<file path="config.mk">
export PLATFORM = asap7
export DESIGN_NAME = cache_sequencer
export DESIGN_NICKNAME = d
export VERILOG_FILES = /design/src/rtl/cache_pkg.sv /design/src/rtl/cache_sequencer_burst_counter.sv /design/src/rtl/cache_sequencer.sv
export SDC_FILE = /design/constraint.sdc
export NUM_CORES = 1
export LEC_CHECK = 0
export BUFFER_PORTS_ARGS = -buffer_cell BUFx2_ASAP7_75t_R
export CAP_MARGIN = 5
export CORE_MARGIN = 3
export CORE_UTILIZATION = 30
export CORNER = BC
export CTS_CLUSTER_SIZE = 20
export DETAILED_ROUTE_END_ITERATION = 16
export GPL_TIMING_DRIVEN = 0
export PLACE_DENSITY_LB_ADDON = 0.12
export SLEW_MARGIN = 40
export SYNTH_ARGS = -nofsm -noshare
export SYNTH_HDL_FRONTEND = slang
export SYNTH_SLANG_ARGS = --single-unit
</file>
<file path="constraint.sdc">
# times in ps, capacitances in fF
create_clock -name clk_i -period 248 [get_ports clk_i]
set_input_delay 74.4 -clock clk_i [delete_from_list [all_inputs] [get_ports clk_i]]
set_output_delay 74.4 -clock clk_i [all_outputs]
set_load 2 [all_outputs]
</file>
<file path="src/rtl/cache_pkg.sv">
// Shared types and constants for the cache set miss sequencer.
// Provides the FSM state enum, control-bus bit positions and control encodings.
// Default geometry macros CACHE_T / CACHE_B are supplied here when the build does not set them.
`ifndef CACHE_T
`define CACHE_T 20
`endif
`ifndef CACHE_B
`define CACHE_B 4
`endif

package cache_pkg;

    typedef enum logic [1:0] {
        ST_COMPARE       = 2'd0,
        ST_WRITE_BACK    = 2'd1,
        ST_ALLOCATE      = 2'd2,
        ST_WRITE_THROUGH = 2'd3
    } cache_state_e;

    // Control bus layout: {write_en, set_valid, set_dirty, strategy_en, offset_sel}
    localparam int CTRL_WIDTH       = 5;
    localparam int CTRL_WRITE_EN    = 4;
    localparam int CTRL_SET_VALID   = 3;
    localparam int CTRL_SET_DIRTY   = 2;
    localparam int CTRL_STRATEGY_EN = 1;
    localparam int CTRL_OFFSET_SEL  = 0;

    // Idle: processor offset selected, nothing written
    localparam logic [CTRL_WIDTH-1:0] CTRL_IDLE      = 5'b00001;
    // Write hit: write processor data, mark valid and dirty, update replacement
    localparam logic [CTRL_WIDTH-1:0] CTRL_WRITE_HIT = 5'b11111;
    // Refill word: write memory data at memory offset, mark valid and clean
    localparam logic [CTRL_WIDTH-1:0] CTRL_REFILL    = 5'b11000;

endpackage

</file>
<file path="src/rtl/cache_sequencer_burst_counter.sv">
// Word counter for memory bursts: clears, increments, flags the final word.
// Counter updates one cycle after inc_i/clr_i; last_o is combinational from the count.
// Wraps to zero after the all-ones value, so a full line burst returns it to zero.
module burst_counter #(
    parameter int WIDTH = 2
) (
    input  logic             clk_i,
    input  logic             rst_i,
    input  logic             inc_i,
    input  logic             clr_i,
    output logic [WIDTH-1:0] cnt_o,
    output logic             last_o
);

    logic [WIDTH-1:0] cnt_q;
    logic [WIDTH-1:0] cnt_d;

    // Next count: clear has priority, natural wrap at 2^WIDTH words
    always_comb begin
        cnt_d = cnt_q;
        if (clr_i) begin
            cnt_d = '0;
        end else if (inc_i) begin
            cnt_d = cnt_q + 1'b1;
        end
    end

    // Count register, reset aborts any burst in progress
    always_ff @(posedge clk_i or posedge rst_i) begin
        if (rst_i) begin
            cnt_q <= '0;
        end else begin
            cnt_q <= cnt_d;
        end
    end

    assign cnt_o  = cnt_q;
    assign last_o = &cnt_q;

endmodule

</file>
<file path="src/rtl/cache_sequencer.sv">
// Miss-handling sequencer for one cache set: hits, dirty write-back, word-wise refill.
// Hits complete in the request cycle; misses take W (clean) or 2W (dirty) memory handshakes plus one re-compare.
// Processor is stalled via ready_o; bursts hold address/strobe until mem_ready_i. Option: CACHE_WRITE_ALLOCATE_EN.
module cache_sequencer
    import cache_pkg::*;
#(
    parameter int TAG_WIDTH    = `CACHE_T,
    parameter int OFFSET_WIDTH = `CACHE_B
) (
    input  logic                 clk_i,
    input  logic                 rst_i,
    input  logic                 read_i,
    input  logic                 write_i,
    input  logic [31:0]          addr_i,
    input  logic                 hit_i,
    input  logic                 dirty_i,
    input  logic [TAG_WIDTH-1:0] tag_i,
    input  logic                 mem_ready_i,
    output logic [4:0]           control_o,
    output logic                 ready_o,
    output logic                 mem_read_o,
    output logic                 mem_write_o,
    output logic [31:0]          mem_addr_o
);

    localparam int CNT_W = OFFSET_WIDTH - 2;

    cache_state_e state_q;
    cache_state_e state_d;

    logic             req;
    logic             is_write;
    logic [CNT_W-1:0] cnt;
    logic             cnt_last;
    logic             cnt_inc;
    logic             cnt_clr;
    logic [31:0]      wb_addr;
    logic [31:0]      alloc_addr;
    logic             unused_addr_lsb;

    // A simultaneous read and write is serviced as a write
    assign req      = read_i | write_i;
    assign is_write = write_i;

    // Victim line lives at the old tag with the current index; refill fetches the requested line
    assign wb_addr    = {tag_i, addr_i[31-TAG_WIDTH:OFFSET_WIDTH], cnt, 2'b00};
    assign alloc_addr = {addr_i[31:OFFSET_WIDTH], cnt, 2'b00};

    assign unused_addr_lsb = ^addr_i[1:0];

`ifndef CACHE_WRITE_ALLOCATE_EN
    logic [31:0] wt_addr;
    assign wt_addr = {addr_i[31:2], 2'b00};
`endif

    burst_counter #(
        .WIDTH (CNT_W)
    ) u_burst_counter (
        .clk_i  (clk_i),
        .rst_i  (rst_i),
        .inc_i  (cnt_inc),
        .clr_i  (cnt_clr),
        .cnt_o  (cnt),
        .last_o (cnt_last)
    );

    // State register
    always_ff @(posedge clk_i or posedge rst_i) begin
        if (rst_i) begin
            state_q <= ST_COMPARE;
        end else begin
            state_q <= state_d;
        end
    end

    // Next state and decoded outputs; reset forces the idle output set immediately
    always_comb begin
        state_d     = state_q;
        control_o   = CTRL_IDLE;
        ready_o     = 1'b0;
        mem_read_o  = 1'b0;
        mem_write_o = 1'b0;
        mem_addr_o  = '0;
        cnt_inc     = 1'b0;
        cnt_clr     = 1'b0;

        case (state_q)
            ST_COMPARE: begin
                // Counter is idle here; stray mem_ready_i pulses must not advance it
                cnt_clr = 1'b1;
                if (req) begin
                    if (hit_i) begin
                        ready_o = 1'b1;
                        if (is_write) begin
                            control_o = CTRL_WRITE_HIT;
                        end else begin
                            control_o[CTRL_STRATEGY_EN] = 1'b1;
                        end
                    end else begin
                        control_o[CTRL_STRATEGY_EN] = 1'b1;
`ifdef CACHE_WRITE_ALLOCATE_EN
                        if (dirty_i) begin
                            state_d = ST_WRITE_BACK;
                        end else begin
                            state_d = ST_ALLOCATE;
                        end
`else
                        if (is_write) begin
                            state_d = ST_WRITE_THROUGH;
                        end else if (dirty_i) begin
                            state_d = ST_WRITE_BACK;
                        end else begin
                            state_d = ST_ALLOCATE;
                        end
`endif
                    end
                end
            end

            ST_WRITE_BACK: begin
                control_o   = '0;
                mem_write_o = 1'b1;
                mem_addr_o  = wb_addr;
                if (mem_ready_i) begin
                    cnt_inc = 1'b1;
                    if (cnt_last) begin
                        state_d = ST_ALLOCATE;
                    end
                end
            end

            ST_ALLOCATE: begin
                control_o  = '0;
                mem_read_o = 1'b1;
                mem_addr_o = alloc_addr;
                if (mem_ready_i) begin
                    control_o = CTRL_REFILL;
                    cnt_inc   = 1'b1;
                    if (cnt_last) begin
                        state_d = ST_COMPARE;
                    end
                end
            end

`ifndef CACHE_WRITE_ALLOCATE_EN
            ST_WRITE_THROUGH: begin
                mem_write_o = 1'b1;
                mem_addr_o  = wt_addr;
                if (mem_ready_i) begin
                    ready_o = 1'b1;
                    state_d = ST_COMPARE;
                end
            end
`endif

            default: begin
                state_d = ST_COMPARE;
            end
        endcase

        if (rst_i) begin
            control_o   = CTRL_IDLE;
            ready_o     = 1'b0;
            mem_read_o  = 1'b0;
            mem_write_o = 1'b0;
            mem_addr_o  = '0;
        end
    end

endmodule

</file>
==> run_results.csv, run 1 <==
group,metric,value,unit
status,status,"complete, no violations",
worst_setup_path,worst_endpoint_data_arrival_time,171,ps
sta,rsz0062_at_grt,"true",
global_route,grt_pass1_wl,946,µm
worst_setup_path,path_max_fanout,10,
finish,syn2layout_area_growth,69.98,%
routing,post_drt_wl_per_cell,2.273,µm
routing,wl,675,µm
logic_synthesis,synthSimpleGateAreaFrac,0.4876,
clock_network,worstSkewPairLatency,25,ps
clock_network,cts_tree,"done",
global_route,grt_use_total,0.04468,
die,floorplan.rows,25,
clock_network,cts_htree_levels,1,
finish,final_nets,308,
sta,clock-skew-final,0.7130,ps
min_path,worstHoldPathType,"flop to flop",
die,design.die.area,172.4,µm²
placement,detailed_place_hpwl,576.6,µm
logic_synthesis,synth-seq-area-share,0.09943,
worst_setup_path,cp.required,174,ps
finish,finish.cell_count_without_fillers,297,
sta,final-setup-viol-count,0,
die,initial_utilization,0.3194,
finish,post_route_cells_drive_above_1_share,0.6761,
clock_network,root_buffer,"BUFx2_ASAP7_75t_R",
logic_synthesis,synth_top_area_cell,"AND3x1_ASAP7_75t_R",
logic_synthesis,synth_cell_type_count,29,
routing,dr_wl_m3,205,µm
sta,final-max-slew-violation-count,0,
global_route,grt-ovfl-total,0,
pwr,worst_ir_drop_vdd,0.005900,V
sta,hold_viol_final,0,
placement,buffer_ports.inserted,94,
worst_setup_path,critPathKind,"flop to output port",
worst_setup_path,worst_setup_path_start_kind,"flop",
placement,globalplace.congestion,0.5036,
routing,drt.antenna.violating_nets,0,
sta,final_worst_path_period_need,245.3,ps
clock_network,cts_sinks,4,
logic_synthesis,synth.area.top_cells,"AND3x1_ASAP7_75t_R (18%), AND2x4_ASAP7_75t_R (16%), AO21x1_ASAP7_75t_R (13%), DFFASRHQNx1_ASAP7_75t_R (9.9%), AND2x2_ASAP7_75t_R (6.9%)",
logic_synthesis,yosysMostFrequentCell,"AND3x1_ASAP7_75t_R",
clock_network,inserted_clock_buffers,3,
finish,num_antenna_cells,0,
routing,dr.pass1.iters,3,
placement,post-place-cells,287,
sta,post-route-period-util,0.9889,
sta,fin_tns_setup,0,ps
sta,rel_slew_slack,0.8510,
logic_synthesis,synthXorXnorAreaFrac,0.01052,
routing,drt_iter0_drc,34,
routing,wl_m4,156,µm
routing,detail_route.wirelength.m2,226,µm
finish,register_area,1.516,µm²
finish,fillerInstances,302,
die,die_w,13.13,µm
logic_synthesis,syn-instance-count,139,
pwr,static-leakage-power,0.01862,µW
pwr,power.density_cell_area,28680,nW/µm²
logic_synthesis,register_bit_total_from_synthesis,4,
sta,fmax,4077,MHz
routing,post_drt_via_cell_ratio,5.764,
routing,post-route-drc-count,0,
logic_synthesis,async_reset_ff_frac,1.000,
logic_synthesis,synth_comb_area_leader,"simple AND/OR/NAND/NOR gates",
logic_synthesis,yosys.area.top_type_share,0.1836,
die,die_y,13.13,µm
sta,tightestPinTransition,47.69,ps
global_route,grt_pass1_vias,1608,
die,top_level_ports,99,
logic_synthesis,syn_area_per_cell,0.1097,µm²
logic_synthesis,ys_dominant_reg_cell,"DFFASRHQNx1_ASAP7_75t_R",
logic_synthesis,yosysWarnings,1,
global_route,grt_max_degree,14,
finish,multi_input_area,11.50,µm²
clock_network,cts_clock_pin_slew_for_the_worst_setup_and_hold_paths,7,ps
logic_synthesis,mappedNetlistArea,15.25,µm²
job,max_cap_viol_count,0,
pwr,overall_power_after_layout,743.4,µW
routing,route.vias.total,1712,
clock_network,hold_buffers,0,
logic_synthesis,share_of_the_synthesized_area_in_compound_gates_ao_oa_aoi_oai,0.2524,
die,placeableCoreArea,47.75,µm²
clock_network,ctsLongestPathBuffers,2,
logic_synthesis,synth_commonest_cells,"AND3x1_ASAP7_75t_R (32), AO21x1_ASAP7_75t_R (23), AND2x4_ASAP7_75t_R (17)",
logic_synthesis,synthAdderAreaFrac,0,
worst_setup_path,worstSetupEndpointType,"output port",
path summary, 6_finish.rpt:
path | endpoint | depth (start not counted) | startpoint | slack, ps
worst max-delay path | mem_addr_o[29] | 5 | state_q[1] | 3
worst min-delay path | u_burst_counter.cnt_o[0] | 1 | u_burst_counter.cnt_o[0] | 50
worst max register to register | state_q[1] | 5 | state_q[1] | 91
worst min register to register | u_burst_counter.cnt_o[0] | 1 | u_burst_counter.cnt_o[0] | 50
max in group asynchronous | u_burst_counter.cnt_o[1] | 3 | rst_i | 159
min in group asynchronous | state_q[1] | 3 | rst_i | 75
critical path, stage by stage, from the launching register on:
cell and delay [ps]:
DFFASRHQNx1_ASAP7_75t_R 55, BUFx3_ASAP7_75t_R 28, AND3x1_ASAP7_75t_R 16, AO21x1_ASAP7_75t_R 17
AND2x4_ASAP7_75t_R 13, BUFx2_ASAP7_75t_R 15
power by group:
group	leakage, µW	total [µW]	internal (µW)	switching [µW]
sequential	0.000465	56.6	42.6	13.9
clock	0.000130	26.2	15.9	10.3
combinational	0.0180	661	379	281
flip-flops by register name (all words and copies together), names as in the netlist:
register	flops
u_burst_counter.cnt_o	2
state_q	2
logic make-up after synthesis:
| kind of cell | count (synthesis) |
|---|---|
| AO/OA/AOI/OAI | 38 |
| XOR/XNOR | 1 |
| buffers and inverters | 23 |
| flip-flops | 4 |
| other | 2 |
| AND/OR/NAND/NOR | 71 |
cell usage in the layout, fill, tap and decap left out, types with 3 or more instances in the layout:
| cell | count |
|---|---|
| BUFx2_ASAP7_75t_R | 86 |
| INVx1_ASAP7_75t_R | 4 |
| AND3x1_ASAP7_75t_R | 32 |
| AO21x1_ASAP7_75t_R | 23 |
| AND2x4_ASAP7_75t_R | 18 |
| OA21x2_ASAP7_75t_R | 7 |
| AND2x2_ASAP7_75t_R | 11 |
| NOR2x1_ASAP7_75t_R | 3 |
| BUFx6f_ASAP7_75t_R | 17 |
| DFFASRHQNx1_ASAP7_75t_R | 4 |
| BUFx3_ASAP7_75t_R | 12 |
| BUFx12f_ASAP7_75t_R | 3 |
| TIEHIx1_ASAP7_75t_R | 4 |
per-layer routing:
| metal | global-route usage | vias to the layer above |
|---|---|---|
| M5 | 0.03977 | 4 |
| M4 | 0.05013 | 59 |
| M3 | 0.05527 | 150 |
| M2 | 0.08309 | 814 |
| M1 | - | 685 |
| M7 | 0 | - |
| M6 | 0 | 0 |
timing repair:
action | CTS | global route
setup buffers | 3 | 4
pin swaps | 1 | 8
cloned | 0 | 1
resized for setup | 7 | 35
endpoints found under the setup margin | 23 | 22
through the flow:
stage | hold WS (ps) | area (µm²) | setup WS, ps | utilization
floorplan | 46.74 | 15.43 | 16.37 | -
global placement | 49.09 | 23.74 | -11.51 | 0.4971
detailed placement | 50.94 | 23.74 | -10.96 | 0.4971
CTS | 51.30 | 24.44 | 0.8147 | 0.5118
global route | 53.00 | 25.92 | -1.883 | 0.5429
finish | 50.45 | 25.92 | 2.747 | 0.5429
cell type report:
class,instances,share of cell area
Timing Repair Buffer,102,0.3324
Tie cell,6,0.01012
Tap cell,50,0.05624
Inverter,8,0.01856
Multi-Input combinational cell,110,0.4438
Clock buffer,3,0.008436
Sequential cell,4,0.05849
Buffer,14,0.07199
No activity file was read; power rests on OpenSTA's default activity.
==> inputs of run 2 (changes only) <==
--- a/config.mk
+++ b/config.mk
@@ -12,7 +12,6 @@
 export CORNER = BC
 export CTS_CLUSTER_SIZE = 20
 export DETAILED_ROUTE_END_ITERATION = 16
-export GPL_TIMING_DRIVEN = 0
 export PLACE_DENSITY_LB_ADDON = 0.12
 export SLEW_MARGIN = 40
 export SYNTH_ARGS = -nofsm -noshare
==> run_results.csv, run 2 (synthesis gave the netlist of run 1 again) <==
group,metric,value,unit
finish,final_cell_area,23.47,µm²
worst_setup_path,timing.reg2reg.worst_path_depth,6,
global_route,grt_max_degree,32,
global_route,grt-ovfl-total,0,
job,max_cap_viol_count,0,
routing,post-route-drc-count,0,
pwr,worst_ir_drop_vdd,0.005490,V
routing,drt_iter0_drc,42,
placement,globalplace.congestion,0.5080,
worst_setup_path,critPathKind,"flop to output port",
worst_setup_path,r2r_setup_slk,103,ps
worst_setup_path,path_cells,"BUFx10 > OA21x2 > AO32x1 > AND2x2 > BUFx3",
global_route,grt_pass1_wl,920,µm
clock_network,root_buffer,"BUFx2_ASAP7_75t_R",
sta,post-route-period-util,0.9828,
sta,final-max-slew-violation-count,0,
die,floorplan.rows,25,
worst_setup_path,worst_endpoint_data_arrival_time,169,ps
placement,detailed_place.area,22.74,µm²
finish,layout.cells.most_common,"BUFx2_ASAP7_75t_R",
clock_network,cts_tree,"done",
sta,hold_viol_final,0,
die,die_w,13.13,µm
min_path,worstHoldPathType,"flop to flop",
die,initial_utilization,0.3194,
sta,final_worst_path_period_need,243.7,ps
sta,rsz0062_at_grt,"true",
worst_setup_path,cpMaxStageDelayCell,"DFFASRHQNx1_ASAP7_75t_R",
finish,final_nets,296,
sta,final.hold.worst_slack,48.75,ps
placement,buffer_ports.inserted,94,
pwr,clock_power_share,0.040,
finish,syn2layout_area_growth,53.92,%
finish,most_frequent_cells_in_the_layout,"BUFx2_ASAP7_75t_R (96), AND3x1_ASAP7_75t_R (32), AO21x1_ASAP7_75t_R (23), AND2x4_ASAP7_75t_R (17), AND2x2_ASAP7_75t_R (12)",
worst_setup_path,path_max_fanout,31,
global_route,grt_use_total,0.04286,
die,design.die.area,172.4,µm²
routing,route.vias.total,1687,
worst_setup_path,cp.required,174,ps
routing,dr.pass1.iters,4,
finish,fillerInstances,306,
die,die_y,13.13,µm
sta,clock-skew-final,0.9836,ps
pwr,power_frac_seq,0.084,
sta,rel_slew_slack,0.8787,
clock_network,cts_htree_levels,1,
routing,post_drt_wl_per_cell,2.291,µm
finish,post_route_cells_drive_above_1_share,0.6596,
routing,wl,653,µm
worst_setup_path,worst_setup_path_start_kind,"flop",
pwr,power.density_cell_area,26980,nW/µm²
min_path,hold_path_depth,1,
clock_network,ctsLongestPathBuffers,2,
die,placeableCoreArea,47.75,µm²
sta,tightestPinTransition,38.82,ps
clock_network,hold_buffers,0,
status,status,"complete, no violations",
routing,post_drt_via_cell_ratio,5.919,
clock_network,cts_clock_pin_slew_for_the_worst_setup_and_hold_paths,7,ps
pwr,power.internal,352.6,µW
worst_setup_path,cpPeakStageDelay,46,ps
pwr,total_switching_power,280.8,µW
finish,num_antenna_cells,0,
die,top_level_ports,99,
pwr,static-leakage-power,0.01597,µW
placement,detailed_place_hpwl,559.8,µm
sta,fin_tns_setup,0,ps
clock_network,inserted_clock_buffers,3,
worst_setup_path,worstSetupEndpointType,"output port",
pwr,logic_pwr_share,0.876,
clock_network,cts_sinks,4,
sta,fmax,4103,MHz
global_route,grt_pass1_vias,1530,
sta,final-setup-viol-count,0,
clock_network,worstSkewPairLatency,25,ps
pwr,power.share.switching,0.4433,
routing,drt.antenna.violating_nets,0,
-- run 2: cell count changes in the layout (fill, tap and decap cells not counted) --
cell,delta
BUFx3_ASAP7_75t_R,-6
AND2x4_ASAP7_75t_R,-1
AND2x2_ASAP7_75t_R,+1
BUFx10_ASAP7_75t_R,+1
BUFx12f_ASAP7_75t_R,-3
BUFx4f_ASAP7_75t_R,-1
BUFx2_ASAP7_75t_R,+10
BUFx6f_ASAP7_75t_R,-13
-- run 2: power by group through the flow --
stage | sequential (µW) | combinational, µW | clock (µW)
2_1_floorplan | 64.6 | 450 | 0
3_3_place_gp | 58.8 | 524 | 0
3_5_place_dp | 58.7 | 525 | 0
4_1_cts | 59.1 | 543 | 25.3
5_1_grt | 54.0 | 582 | 26.1
6_report | 53.5 | 555 | 25.1
-- run 2: final cells by class --
class	instances	area [µm²]	area share
Timing Repair Buffer	104	8.092	0.3447
Inverter	8	0.4811	0.02050
Clock buffer	3	0.2187	0.009317
Multi-Input combinational cell	110	11.45	0.4876
Tie cell	6	0.2624	0.01118
Tap cell	50	1.458	0.06211
Sequential cell	4	1.516	0.06460
-- run 2: routing by layer --
layer,track usage,routed length (µm),share of wire
M4,0.05328,158,0.24
M3,0.05408,194,0.30
M2,0.07615,216,0.33
M7,0,0,0
M5,0.03566,83,0.13
M6,0,0,0
-- run 2: worst paths after layout --
path | startpoint | end
min in group asynchronous | rst_i | state_q[1]
max in group asynchronous | rst_i | state_q[0]
max reg2reg | state_q[0] | state_q[1]
min reg2reg | u_burst_counter.cnt_o[0] | u_burst_counter.cnt_o[0]
max | state_q[1] | ready_o
min | u_burst_counter.cnt_o[0] | u_burst_counter.cnt_o[0]
-- run 2: what timing repair did --
item / 4_1_cts / 5_1_grt
setup endpoints to repair: 3 / 31
setup buffers: 2 / 1
gates cloned: 0 / 0
resized for setup: 1 / 2
-- run 2: critical path, delay by kind of cell (launching register included) --
family | cells | cell delay [ps]
simple gates | 1 | 14
compound gates | 2 | 39
flops | 1 | 46
buf+inv | 2 | 42
-- run 2: per-stage QoR --
step | setup slack [ps] | total power [µW] | utilization | instances
global placement | 5.424 | 583.3 | 0.4763 | 279
floorplan | 16.37 | 514.5 | - | 143
detailed placement | 5.295 | 584.2 | 0.4763 | 279
global route | -0.2153 | 661.9 | 0.4916 | 285
finish | 4.256 | 633.4 | 0.4916 | 285
CTS | -0.4324 | 627.6 | 0.4870 | 284
==> inputs of run 3 (changes only) <==
--- a/config.mk
+++ b/config.mk
@@ -16,4 +16,6 @@
 export SLEW_MARGIN = 40
 export SYNTH_ARGS = -nofsm -noshare
 export SYNTH_HDL_FRONTEND = slang
+export SYNTH_HIERARCHICAL = 1
+export SYNTH_MINIMUM_KEEP_SIZE = 0
 export SYNTH_SLANG_ARGS = --single-unit
==> run_results.csv, run 3 <==
group,metric,value,unit
status,status,"finished, violations left",
status,violated_checks,"setup timing",
clock_network,cts_sinks,4,
finish,finish.cell_count_without_fillers,290,
sta,rel_slew_slack,0.8595,
pwr,worst_ir_drop_vdd,0.006858,V
routing,wl_m4,102,µm
sta,fmax,3996,MHz
routing,wl,651,µm
pwr,power_frac_seq,0.083,
routing,detail_route.wirelength.m2,193,µm
pwr,power.density_cell_area,26660,nW/µm²
clock_network,ctsLongestPathBuffers,2,
pwr,total_switching_power,281.3,µW
placement,post-place-cells,280,
die,die_y,13.09,µm
sta,fin_tns_setup,-5.073,ps
sta,tightestPinTransition,44.95,ps
logic_synthesis,yosys.area.top_type_share,0.1681,
global_route,grt_pass1_wl,899,µm
finish,most_frequent_cells_in_the_layout,"BUFx2_ASAP7_75t_R (78), AO21x1_ASAP7_75t_R (29), AND3x1_ASAP7_75t_R (29), AND2x4_ASAP7_75t_R (21), BUFx6f_ASAP7_75t_R (19)",
finish,layout.cells.most_common,"BUFx2_ASAP7_75t_R",
logic_synthesis,synth_top_area_cell,"AND3x1_ASAP7_75t_R",
global_route,grt_max_degree,29,
min_path,worstHoldPathType,"input port to asynchronous set/reset pin",
worst_setup_path,worst_r2r_endpoint,"u_burst_counter/cnt_o[1]",
logic_synthesis,mappedNetlistArea,15.09,µm²
logic_synthesis,synth_cell_type_count,25,
pwr,power.internal,377.5,µW
placement,globalplace.congestion,0.5102,
pwr,logic_pwr_share,0.879,
sta,hold_viol_final,0,
global_route,grt-ovfl-total,0,
logic_synthesis,synth.area.top_cells,"AND3x1_ASAP7_75t_R (17%), AO21x1_ASAP7_75t_R (17%), AND2x4_ASAP7_75t_R (15%), DFFASRHQNx1_ASAP7_75t_R (10%), AND2x2_ASAP7_75t_R (9.9%)",
job,max_cap_viol_count,0,
die,die_w,13.09,µm
sta,final_worst_path_period_need,250.3,ps
worst_setup_path,r2r_start,"state_q[1]",
worst_setup_path,r2r_setup_slk,53,ps
routing,post-route-drc-count,0,
clock_network,cts_tree,"done",
clock_network,inserted_clock_buffers,3,
sta,post-route-period-util,1.009,
clock_network,worstSkewPairLatency,25,ps
sta,rsz0062_at_grt,"true",
routing,dr_wl_m3,242,µm
finish,syn2layout_area_growth,63.77,%
logic_synthesis,syn_area_per_cell,0.1078,µm²
die,top_level_ports,99,
logic_synthesis,ys_dominant_reg_cell,"DFFASRHQNx1_ASAP7_75t_R",
finish,final_nets,301,
routing,post_drt_via_cell_ratio,5.607,
logic_synthesis,register_bit_total_from_synthesis,4,
placement,detailed_place_hpwl,546.9,µm
worst_setup_path,worst_setup_path_start_kind,"flop",
pwr,power.share.switching,0.4270,
logic_synthesis,async_reset_ff_frac,1.000,
finish,num_antenna_cells,0,
worst_setup_path,cp-endpoint,"mem_addr_o[2]",
die,initial_utilization,0.3185,
sta,final-setup-viol-count,3,
logic_synthesis,syn-instance-count,140,
sta,clock-skew-final,0.9038,ps
global_route,grt_use_total,0.04316,
worst_setup_path,timing.reg2reg.worst_path_depth,8,
logic_synthesis,yosysWarnings,33,
routing,drt.antenna.violating_nets,0,
logic_synthesis,synth_commonest_cells,"AND3x1_ASAP7_75t_R (29), AO21x1_ASAP7_75t_R (29), AND2x2_ASAP7_75t_R (17)",
worst_setup_path,cp.required,174,ps
routing,route.vias.total,1626,
sta,final-max-slew-violation-count,0,
die,placeableCoreArea,47.39,µm²
routing,post_drt_wl_per_cell,2.245,µm
sta,final.setup.worst_slack,-2.280,ps
logic_synthesis,synth-seq-area-share,0.1005,
clock_network,cts_htree_levels,1,
placement,buffer_ports.inserted,94,
clock_network,cts_clock_pin_slew_for_the_worst_setup_and_hold_paths,7,ps
pwr,static-leakage-power,0.01809,µW
worst_setup_path,critPathKind,"flop to output port",
worst_setup_path,path_max_fanout,5,
routing,top_layer_used,"M5",
worst_setup_path,crit_start,"state_q[1]",
routing,drt_iter0_drc,24,
die,floorplan.rows,25,
die,design.die.area,171.4,µm²
global_route,grt_pass1_vias,1571,
clock_network,root_buffer,"BUFx2_ASAP7_75t_R",
worst_setup_path,worstSetupEndpointType,"output port",
routing,dr.pass1.iters,4,
pwr,clock_power_share,0.038,
placement,detailedPlace.worstSlack,14.63,ps
finish,post_route_cells_drive_above_1_share,0.6458,
worst_setup_path,worst_endpoint_data_arrival_time,176,ps
run 3: changes by cell type after synthesis, sizes merged, moves of 2 or more:
cell | before | now
AOI221 | 2 | 0
INV | 8 | 10
AND2 | 29 | 33
OA21 | 7 | 2
NAND2 | 4 | 0
AND4 | 1 | 3
OA211 | 2 | 0
AO21 | 24 | 29
AND3 | 32 | 29
BUF | 15 | 13
NOR2 | 3 | 6
run 3: worst min path at each step:
stage | from | end | slack (ps) | cells after the start
2_1_floorplan | u_burst_counter/cnt_o[1] | u_burst_counter/cnt_o[1] | 53 | 2
3_3_place_gp | u_burst_counter/cnt_o[1] | u_burst_counter/cnt_o[1] | 55 | 2
3_5_place_dp | u_burst_counter/cnt_o[1] | u_burst_counter/cnt_o[1] | 56 | 2
4_1_cts | rst_i | state_q[0] | 54 | 2
5_1_grt | rst_i | state_q[1] | 55 | 2
6_report | rst_i | state_q[0] | 55 | 2
run 3: repair_timing:
| item | 4_1_cts | 5_1_grt |
|---|---|---|
| hold buffers | 0 | 0 |
| setup buffers | 4 | 2 |
| endpoints found under the hold margin | 0 | 0 |
| setup endpoints to repair | 12 | 31 |
| gates resized for setup | 4 | 46 |
| gates cloned | 0 | 1 |
| pin swaps | 0 | 16 |
run 3: metal layers:
| metal | track usage | vias to the layer above |
|---|---|---|
| M7 | 0 | - |
| M6 | 0 | 0 |
| M5 | 0.03620 | 0 |
| M4 | 0.03511 | 68 |
| M3 | 0.07143 | 133 |
| M2 | 0.07377 | 767 |
| M1 | - | 658 |
run 3: cells by family after synthesis:
logic type / count (synthesis) / share of synthesized area
AND/OR/NAND/NOR: 75 / 0.5034
XOR/XNOR: 2 / 0.02126
flip-flops: 4 / 0.1005
buffers and inverters: 23 / 0.1691
AO/OA/AOI/OAI: 33 / 0.1971
other: 3 / 0.008696
run 3: area by class of cell:
cell class                 count  area [µm²]
sequential                     4       1.516
clock buffer                   3      0.2187
multi-input combinational    110       11.18
inverter                      10      0.6707
tap                           50       1.458
tie                            6      0.2624
timing repair buffer         107       9.404
fill                         292       22.67
run 3: worst max-delay path: stages, from the launching register on:
cell                     delay (ps)
DFFASRHQNx1_ASAP7_75t_R          56
BUFx6f_ASAP7_75t_R               23
AND2x4_ASAP7_75t_R               14
AO21x1_ASAP7_75t_R               15
AO21x1_ASAP7_75t_R               14
AND2x2_ASAP7_75t_R               15
BUFx6f_ASAP7_75t_R               12
run 3: power by group through the flow:
| stage | Sequential [µW] | Clock [µW] | Combinational [µW] |
|---|---|---|---|
| 4_1_cts | 53.4 | 25.3 | 519 |
| 6_report | 54.8 | 24.9 | 579 |
| 3_3_place_gp | 52.8 | 0 | 486 |
| 5_1_grt | 55.7 | 26.4 | 605 |
| 3_5_place_dp | 52.9 | 0 | 486 |
| 2_1_floorplan | 53.0 | 0 | 444 |
run 3: metrics by stage:
| stage | hold WS (ps) | area (µm²) | power [µW] | util |
|---|---|---|---|---|
| floorplan | 53.01 | 15.22 | 497.2 | - |
| global placement | 55.47 | 22.28 | 539.2 | 0.4702 |
| detailed placement | 55.52 | 22.28 | 538.7 | 0.4702 |
| CTS | 54.31 | 23.05 | 597.4 | 0.4865 |
| global route | 54.55 | 24.71 | 687.6 | 0.5215 |
| finish | 54.90 | 24.71 | 658.8 | 0.5215 |
